--- src/rtl/parking_exit_controller.sv ---
// Exit-lane gate controller: ticket validation handshake, gate sequencing, lot occupancy
// and a saturating exit counter. Optional REQ timeout enabled by `define EXIT_TIMEOUT_EN.
module parking_exit_controller #(
  parameter int unsigned CAPACITY      = 200,
  parameter int unsigned HOLD_CYCLES   = 3,
  parameter int unsigned VALID_TIMEOUT = 15
) (
  input  logic       clk_i,
  input  logic       reset_i,
  input  logic       car_i,
  input  logic       ticket_i,
  output logic       valid_req_o,
  input  logic       valid_ack_i,
  input  logic       valid_ok_i,
  input  logic       clear_i,
  input  logic       entry_i,
  input  logic       cnt_reset_i,
  output logic       gate_open_o,
  output logic       gate_close_o,
  output logic       red_o,
  output logic       yellow_o,
  output logic       green_o,
  output logic       deny_o,
  output logic [7:0] occupancy_o,
  output logic       full_o,
  output logic [7:0] exit_count_o
);

  localparam logic [7:0] CapVal  = 8'(CAPACITY);
  localparam logic [3:0] HoldMax = 4'(HOLD_CYCLES);

  typedef enum logic [2:0] {
    StIdle  = 3'd0,
    StReq   = 3'd1,
    StDeny  = 3'd2,
    StOpen  = 3'd3,
    StHold  = 3'd4,
    StWarn  = 3'd5,
    StClose = 3'd6
  } state_e;

  state_e     state_q, state_d;
  logic [3:0] hold_q, hold_d;
  logic [7:0] occ_q, occ_d;
  logic [7:0] exit_cnt_q, exit_cnt_d;
  logic       hold_done;
  logic       exit_event;
  logic       timeout;

`ifdef EXIT_TIMEOUT_EN
  localparam logic [7:0] TimeoutVal = 8'(VALID_TIMEOUT);

  logic [7:0] wait_q, wait_d;

  // Counter is zero in the first REQ cycle; timeout fires in the cycle whose count
  // would reach VALID_TIMEOUT, so REQ lasts exactly VALID_TIMEOUT cycles.
  always_comb begin
    wait_d = wait_q;
    if (state_q != StReq) begin
      wait_d = '0;
    end else if (wait_q != 8'hFF) begin
      wait_d = wait_q + 8'd1;
    end
  end

  assign timeout = (state_q == StReq) && ((wait_q + 8'd1) == TimeoutVal);

  always_ff @(posedge clk_i or posedge reset_i) begin
    if (reset_i) begin
      wait_q <= '0;
    end else begin
      wait_q <= wait_d;
    end
  end
`else
  assign timeout = 1'b0;
`endif

  assign hold_done  = (hold_q >= HoldMax);
  assign exit_event = (state_q == StHold) && hold_done && clear_i;

  // State register
  always_ff @(posedge clk_i or posedge reset_i) begin
    if (reset_i) begin
      state_q <= StIdle;
    end else begin
      state_q <= state_d;
    end
  end

  // Next-state logic
  always_comb begin
    state_d = state_q;
    unique case (state_q)
      StIdle: begin
        if (car_i && ticket_i) state_d = StReq;
      end
      StReq: begin
        // An ack in the timeout cycle still wins.
        if (valid_ack_i) begin
          state_d = valid_ok_i ? StOpen : StDeny;
        end else if (timeout) begin
          state_d = StDeny;
        end
      end
      StDeny:  state_d = StIdle;
      StOpen:  state_d = StHold;
      StHold: begin
        if (hold_done && clear_i) state_d = StWarn;
      end
      StWarn:  state_d = StClose;
      StClose: state_d = StIdle;
      default: state_d = StIdle;
    endcase
  end

  // Moore outputs
  always_comb begin
    valid_req_o  = 1'b0;
    gate_open_o  = 1'b0;
    gate_close_o = 1'b0;
    deny_o       = 1'b0;
    red_o        = 1'b0;
    yellow_o     = 1'b0;
    green_o      = 1'b0;
    case (state_q)
      StReq: begin
        yellow_o    = 1'b1;
        valid_req_o = 1'b1;
      end
      StDeny: begin
        red_o  = 1'b1;
        deny_o = 1'b1;
      end
      StOpen: begin
        green_o     = 1'b1;
        gate_open_o = 1'b1;
      end
      StHold:  green_o  = 1'b1;
      StWarn:  yellow_o = 1'b1;
      StClose: begin
        red_o        = 1'b1;
        gate_close_o = 1'b1;
      end
      default: red_o = 1'b1;
    endcase
  end

  // Hold timer: zero in the first HOLD cycle, saturating at HOLD_CYCLES
  always_comb begin
    hold_d = hold_q;
    if (state_q == StOpen) begin
      hold_d = '0;
    end else if (state_q == StHold && !hold_done) begin
      hold_d = hold_q + 4'd1;
    end
  end

  // Occupancy: a simultaneous entry and exit cancel out
  always_comb begin
    occ_d = occ_q;
    if (entry_i && exit_event) begin
      occ_d = occ_q;
    end else if (entry_i && (occ_q < CapVal)) begin
      occ_d = occ_q + 8'd1;
    end else if (exit_event && (occ_q != 8'd0)) begin
      occ_d = occ_q - 8'd1;
    end
  end

  always_comb begin
    exit_cnt_d = exit_cnt_q;
    if (cnt_reset_i) begin
      exit_cnt_d = '0;
    end else if (exit_event && (exit_cnt_q != 8'hFF)) begin
      exit_cnt_d = exit_cnt_q + 8'd1;
    end
  end

  always_ff @(posedge clk_i or posedge reset_i) begin
    if (reset_i) begin
      hold_q     <= '0;
      occ_q      <= '0;
      exit_cnt_q <= '0;
    end else begin
      hold_q     <= hold_d;
      occ_q      <= occ_d;
      exit_cnt_q <= exit_cnt_d;
    end
  end

  assign occupancy_o  = occ_q;
  assign exit_count_o = exit_cnt_q;
  assign full_o       = (occ_q == CapVal);

endmodule

--- config.mk ---
export PLATFORM = asap7
export DESIGN_NAME = parking_exit_controller
export DESIGN_NICKNAME = d
export VERILOG_FILES = /design/src/rtl/parking_exit_controller.sv
export SDC_FILE = /design/constraint.sdc
export NUM_CORES = 1
export LEC_CHECK = 0
export ABC_AREA = 0
export BUFFER_PORTS_ARGS = -buffer_cell BUFx4_ASAP7_75t_R
export CAP_MARGIN = 20
export CORE_MARGIN = 0.75
export CORE_UTILIZATION = 51
export CORNER = BC
export DETAILED_ROUTE_END_ITERATION = 10
export GPL_ROUTABILITY_DRIVEN = 0
export PLACE_DENSITY = 0.85
export SYNTH_ARGS = -nofsm -noshare
export SYNTH_HDL_FRONTEND = slang
export SYNTH_SLANG_ARGS = --single-unit
--- constraint.sdc ---
# times in ps, capacitances in fF
create_clock -name clk_i -period 260 [get_ports clk_i]
set_input_delay 26 -clock clk_i [delete_from_list [all_inputs] [get_ports clk_i]]
set_output_delay 26 -clock clk_i [all_outputs]
set_load 0.5 [all_outputs]
==> results of run 1 <==
## synthesized netlist by cell type (2+ instances only)
cell type     n  area share
AND5x1        2      0.0098
NAND2x1       6       0.022
NOR2x1        6       0.022
XNOR2x2       8       0.054
OR4x1        10       0.043
AND3x1       10       0.037
OR5x1         5       0.024
BUFx2         5       0.015
AO21x1        4       0.015
AND2x2       10       0.037
NOR3x1        2       0.013
AOI211x1      2       0.015
BUFx6f        5       0.030
AND4x1        3       0.013
INVx1        28       0.051
OA211x2       3       0.015
AOI21x1       3       0.015
OR3x1        11       0.040
DFFASRHQNx1  23        0.36
OAI21x1       6       0.029
OA21x2       10       0.043
XNOR2x1       2       0.015
## final timing paths
| check | start | endpoint | slack (ps) | cells past startpoint |
|---|---|---|---|---|
| max | occupancy_o[7] | occupancy_o[4] | 13 | 8 |
| min | cnt_reset_i | exit_count_o[7] | 8 | 3 |
| max reg2reg | occupancy_o[7] | occupancy_o[4] | 13 | 8 |
| min reg2reg | exit_count_o[7] | exit_count_o[7] | 41 | 1 |
| max in group asynchronous | reset_i | occupancy_o[1] | 210 | 2 |
| min in group asynchronous | reset_i | hold_q[0] | 25 | 2 |
## state kept, by name, summed over array words and instances, names as in the netlist
signal	flops
exit_count_o	8
occupancy_o	8
hold_q	4
state_q	3
## routing by layer
layer / GRT usage / wire length (um) / vias to the layer above / part of all wire
M1: - / - / 692 / -
M2: 0.1791 / 154 / 986 / 0.36
M3: 0.1719 / 218 / 122 / 0.51
M4: 0.01818 / 36 / 22 / 0.085
M5: 0.02930 / 15 / 0 / 0.035
M6: 0 / 0 / 0 / 0
M7: 0 / 0 / - / 0
## worst reg2reg max path: stages (launching register included)
cell	delay, ps
DFFASRHQNx1	47
OA21x2	24
OR2x2	28
INVx5	12
FAx1	22
AO221x1	38
OR3x1	26
AOI211x1	13
XNOR2x2	24
## layout make-up
class / instances / share of cell area
inverter: 29 / 0.04527
tie: 23 / 0.03433
timing repair buffer: 39 / 0.1318
multi-input combinational: 114 / 0.4313
tap: 50 / 0.04975
clock buffer: 4 / 0.009950
sequential: 23 / 0.2975
## where the power goes
part / internal, uW / switching, uW / total [uW]
logic: 255 / 218 / 473
registers: 164 / 45.0 / 209
clock network: 20.7 / 39.7 / 60.4
total: 439 / 302 / 742
## per-stage QoR
stage,cells,worst slack [ps],total power [uW],utilization
2_1_floorplan,200,14.42,585.1,-
3_3_place_gp,277,20.51,680.7,0.6302
3_5_place_dp,277,17.23,682.9,0.6302
4_1_cts,282,17.39,742.0,0.6381
5_1_grt,282,9.095,769.5,0.6381
6_report,282,12.80,741.9,0.6381
## kinds of logic (layout without fill, tap and decap cells)
| logic type | after synthesis | count (layout) | synth area share |
|---|---|---|---|
| AND/OR/NAND/NOR | 68 | 68 | 0.2750 |
| buffers and inverters | 40 | 72 | 0.1049 |
| AO/OA/AOI/OAI | 34 | 34 | 0.1701 |
| flip-flops | 23 | 23 | 0.3646 |
| XOR/XNOR | 11 | 11 | 0.07500 |
| adder cells (fa/ha/maj) | 1 | 1 | 0.008537 |
| other | 1 | 23 | 0.001829 |
## repair_timing
item	CTS	global route
hold buffers	1	0
hold endpoints to repair	1	0
resized for setup	0	0
setup buffers	0	0
==> impl_metrics.py, run 1 <==
metrics = {
    "synth": {
        "ys.flop_type": "DFFASRHQNx1",
        "syn_area_per_cell_um2": 0.1343,
        "async_reset_ff_frac": 1.000,
        "synthesis.area_um2": 23.91,
        "ys_seq_area_frac": 0.3646,
        "netlist_instances": 178,
        "yosysUniqueCellTypes": 36,
        "yosysWarnings": 1,
        "synth_seq_cells": 23,
    },
    "worst_setup_path": {
        "critPathMaxStageDelay_ps": 47,
        "worst_setup_path_start_kind": "flop",
        "path_buf_inv": 1,
        "critPathRequiredTime_ps": 283,
        "crit_arrival_ps": 270,
        "worstPathMaxFanout": 6,
        "crit_path_cell_trace": "OA21x2, OR2x2, INVx5, FAx1, AO221x1, OR3x1, AOI211x1, XNOR2x2",
        "critPathSlowestCell": "DFFASRHQNx1",
        "path_delay_family": "compound AO/OA/AOI/OAI gates",
        "path_class": "reg2reg",
        "cp-end-kind": "flop",
    },
    "sta": {
        "fin_tns_setup_ps": 0,
        "tightest_slew_ps": 140.1,
        "period_minus_slack_ps": 247.2,
        "setup_viol": 0,
        "final.period_utilization": 0.9508,
        "slew_headroom": 0.5621,
        "fmax_mhz": 4045,
        "rsz0062_at_grt": "no",
        "slew_violations": 0,
        "timing.hold.ws_ps": 7.577,
        "hold_viol": 0,
        "final.setup_skew_ps": 3.414,
    },
    "power": {
        "p_per_area_nw_per_um2": 25320,
        "peakVddDrop_mv": 5.091,
        "power_leakage_uw": 0.01513,
    },
    "drt": {
        "dr.pass1.iters": 3,
        "drt_iter0_drc": 15,
        "drt_wl_total_um": 425,
        "drc": 0,
        "wire_per_inst_um": 1.507,
        "viasPerCell": 6.461,
        "ant_nets": 0,
        "vias": 1822,
    },
    "final_layout": {
        "final_common_cell": "BUFx4",
        "fin_area_um2": 29.31,
        "diodes": 0,
        "seqCellArea_um2": 8.719,
        "multi_input_area_um2": 12.64,
        "area_growth_syn_to_layout_pct": 22.56,
        "mostFrequentLayoutCells": "32 x BUFx4, 28 x INVx1, 23 x DFFASRHQNx1, 23 x TIEHIx1, 11 x OR3x1",
        "drive_gt1_frac": 0.3534,
        "n_fill_cell": 263,
        "fin_nets": 243,
    },
    "job": {
        "drv.max_cap_violation_count": 0,
    },
    "worst_hold_path": {
        "hold_class": "in2reg",
    },
    "placed_design": {
        "numPortBuffers": 32,
        "dp_hpwl_um": 330,
        "place_area_um2": 28.94,
    },
    "clock_tree": {
        "root_buffer": "BUFx2",
        "cts.path.max_buffers": 2,
        "h-tree-depth": 1,
        "clkLatencyLatePin_ps": 36,
        "cts_num_sinks": 23,
        "cts_inserted_buffers": 3,
        "clkTransAtPathRegs_ps": 28,
        "cts_tree": "built",
    },
    "global_route": {
        "track_usage": 0.08216,
        "first_global_vias": 1734,
        "overflow": 0,
        "grt_start_max_net_pins": 24,
        "grt_pass1_wl_um": 735,
    },
    "floorplanning": {
        "coreArea_um2": 45.93,
        "die_area_um2": 69.67,
        "die_x_um": 8.347,
        "io_pins": 33,
        "die_h_um": 8.347,
        "initial_utilization": 0.5206,
        "row_count": 25,
    },
    "outcome": {
        "status": "complete, no violations",
    },
}
(Power assumes the default switching activity.)
==> inputs of run 2 (changes only) <==
Settings changed: BUFFER_PORTS_ARGS -buffer_cell BUFx4_ASAP7_75t_R to unset, CORE_MARGIN 0.75 to 1, DONT_BUFFER_PORTS set to 1, PLACE_DENSITY 0.85 to 0.79.
==> run 2 against run 1 <==
Die area rose by 12%. First-iteration DRC count rose to 2.5 times the previous value. Hold slack got worse by 6.7 ps. Global-route usage fell by 1.0 points. Critical path depth did not move. Setup slack improved by 4.9 ps. Highest routed layer unchanged. Non-clock buffer count fell by 30. Flip-flop and latch count did not move. Sequential share of layout area rose by 3.5 points. Combinational power fell by 15%. Largest cell class unchanged. Register-to-register slack improved by 5 ps. Cell count fell by 11%.
==> impl_metrics.py, run 2 (same netlist as run 1, synthesis figures left out) <==
metrics = {
    "power": {
        "peakVddDrop_mv": 5.179,
        "power_leakage_uw": 0.01240,
        "p_per_area_nw_per_um2": 25700,
    },
    "clock_tree": {
        "h-tree-depth": 1,
        "cts_num_sinks": 23,
        "clkLatencyLatePin_ps": 36,
        "cts-resized-gates": 0,
        "cts.path.max_buffers": 2,
        "cts_tree": "built",
        "clkTransAtPathRegs_ps": 29,
        "root_buffer": "BUFx2",
        "cts_inserted_buffers": 3,
    },
    "floorplanning": {
        "io_pins": 33,
        "initial_utilization": 0.5206,
        "die_h_um": 8.847,
        "row_count": 25,
        "die_area_um2": 78.27,
        "die_x_um": 8.847,
        "coreArea_um2": 45.93,
    },
    "drt": {
        "wire_per_inst_um": 1.758,
        "vias": 1721,
        "ant_nets": 0,
        "drc": 0,
        "viasPerCell": 6.829,
        "drt_iter0_drc": 38,
        "dr.pass1.iters": 3,
        "drt_wl_total_um": 443,
    },
    "global_route": {
        "grt_start_max_net_pins": 24,
        "m3_usage": 0.1576,
        "grt_pass1_wl_um": 727,
        "overflow": 0,
        "track_usage": 0.07212,
        "use_m4": 0.02183,
        "grtUsagem2": 0.1527,
        "global_route.peak_usage_layer": "M3",
        "first_global_vias": 1573,
    },
    "worst_setup_path": {
        "crit_path_cell_trace": "OA21x2, OR2x2, INVx5, FAx1, AO221x1, OR3x1, AOI211x1, XNOR2x2",
        "path_delay_family": "compound AO/OA/AOI/OAI gates",
        "crit_arrival_ps": 267,
        "critPathMaxStageDelay_ps": 46,
        "cp-end-kind": "flop",
        "path_class": "reg2reg",
        "worstPathMaxFanout": 6,
        "worst_setup_path_start_kind": "flop",
        "critPathRequiredTime_ps": 284,
        "critPathSlowestCell": "DFFASRHQNx1",
        "path_buf_inv": 1,
    },
    "sta": {
        "slew_headroom": 0.5413,
        "fin_tns_setup_ps": 0,
        "tightest_slew_ps": 146.8,
        "period_minus_slack_ps": 242.3,
        "slew_violations": 0,
        "setup_viol": 0,
        "final.setup_skew_ps": 2.911,
        "hold_viol": 0,
        "fmax_mhz": 4128,
        "rsz0062_at_grt": "no",
        "final.period_utilization": 0.9318,
        "timing.hold.ws_ps": 0.8313,
    },
    "worst_hold_path": {
        "hold_class": "in2reg",
    },
    "final_layout": {
        "diodes": 0,
        "fin_nets": 213,
        "area_growth_syn_to_layout_pct": 9.513,
        "multi_input_area_um2": 12.64,
        "mostFrequentLayoutCells": "28 x INVx1, 23 x DFFASRHQNx1, 23 x TIEHIx1, 11 x OR3x1",
        "fin_area_um2": 26.19,
        "seqCellArea_um2": 8.719,
        "drive_gt1_frac": 0.2574,
        "final_common_cell": "INVx1",
        "n_fill_cell": 251,
    },
    "placed_design": {
        "numPortBuffers": 0,
        "place_area_um2": 25.68,
        "dp_hpwl_um": 339.4,
    },
    "job": {
        "drv.max_cap_violation_count": 0,
    },
    "outcome": {
        "status": "complete, no violations",
    },
}
## run 2: area by class of cell
| cell class | instances | share of cell area |
|---|---|---|
| repair buffers | 9 | 0.02840 |
| flip-flops and latches | 23 | 0.3330 |
| clock buffers | 4 | 0.01114 |
| inverters | 29 | 0.05067 |
| multi-input cells | 114 | 0.4827 |
| well taps | 50 | 0.05568 |
| tie cells | 23 | 0.03842 |
## run 2: report_power, final
part / leakage, uW / total [uW] / internal [uW] / switching [uW]
combinational: 0.00971 / 402 / 192 / 210
sequential: 0.00252 / 209 / 164 / 44.8
clock: 0.000174 / 61.7 / 20.7 / 41.0
## run 2: repair_timing
action | CTS | global route
setup buffers | 0 | 0
hold buffers | 3 | 0
hold endpoints to repair | 2 | 0
## run 2: layer usage
layer	part of all wire	up-vias	wire length, um
M2	0.32	941	141
M7	0	-	0
M4	0.12	26	53
M6	0	0	0
M5	0.036	0	16
M3	0.52	122	230
M1	-	632	-
## run 2: through the flow
stage               utilization  worst slack [ps]  power [uW]  instances
floorplan                     -             14.42       585.1        200
global placement         0.5590             26.90       608.6        245
detailed placement       0.5590             22.21       613.0        245
CTS                      0.5702             18.62       672.1        252
global route             0.5702             12.01       697.4        252
finish                   0.5702             17.73       672.9        252
## run 2: worst paths after layout
path / startpoint / depth (start not counted) / slack (ps) / end
min in group asynchronous: reset_i / 1 / 7 / hold_q[0]
max in group asynchronous: reset_i / 1 / 225 / state_q[2]
hold reg to reg: hold_q[3] / 1 / 43 / hold_q[3]
setup / recovery: occupancy_o[7] / 8 / 18 / occupancy_o[4]
setup reg to reg: occupancy_o[7] / 8 / 18 / occupancy_o[4]
hold / removal: cnt_reset_i / 2 / 0.8 / exit_count_o[0]
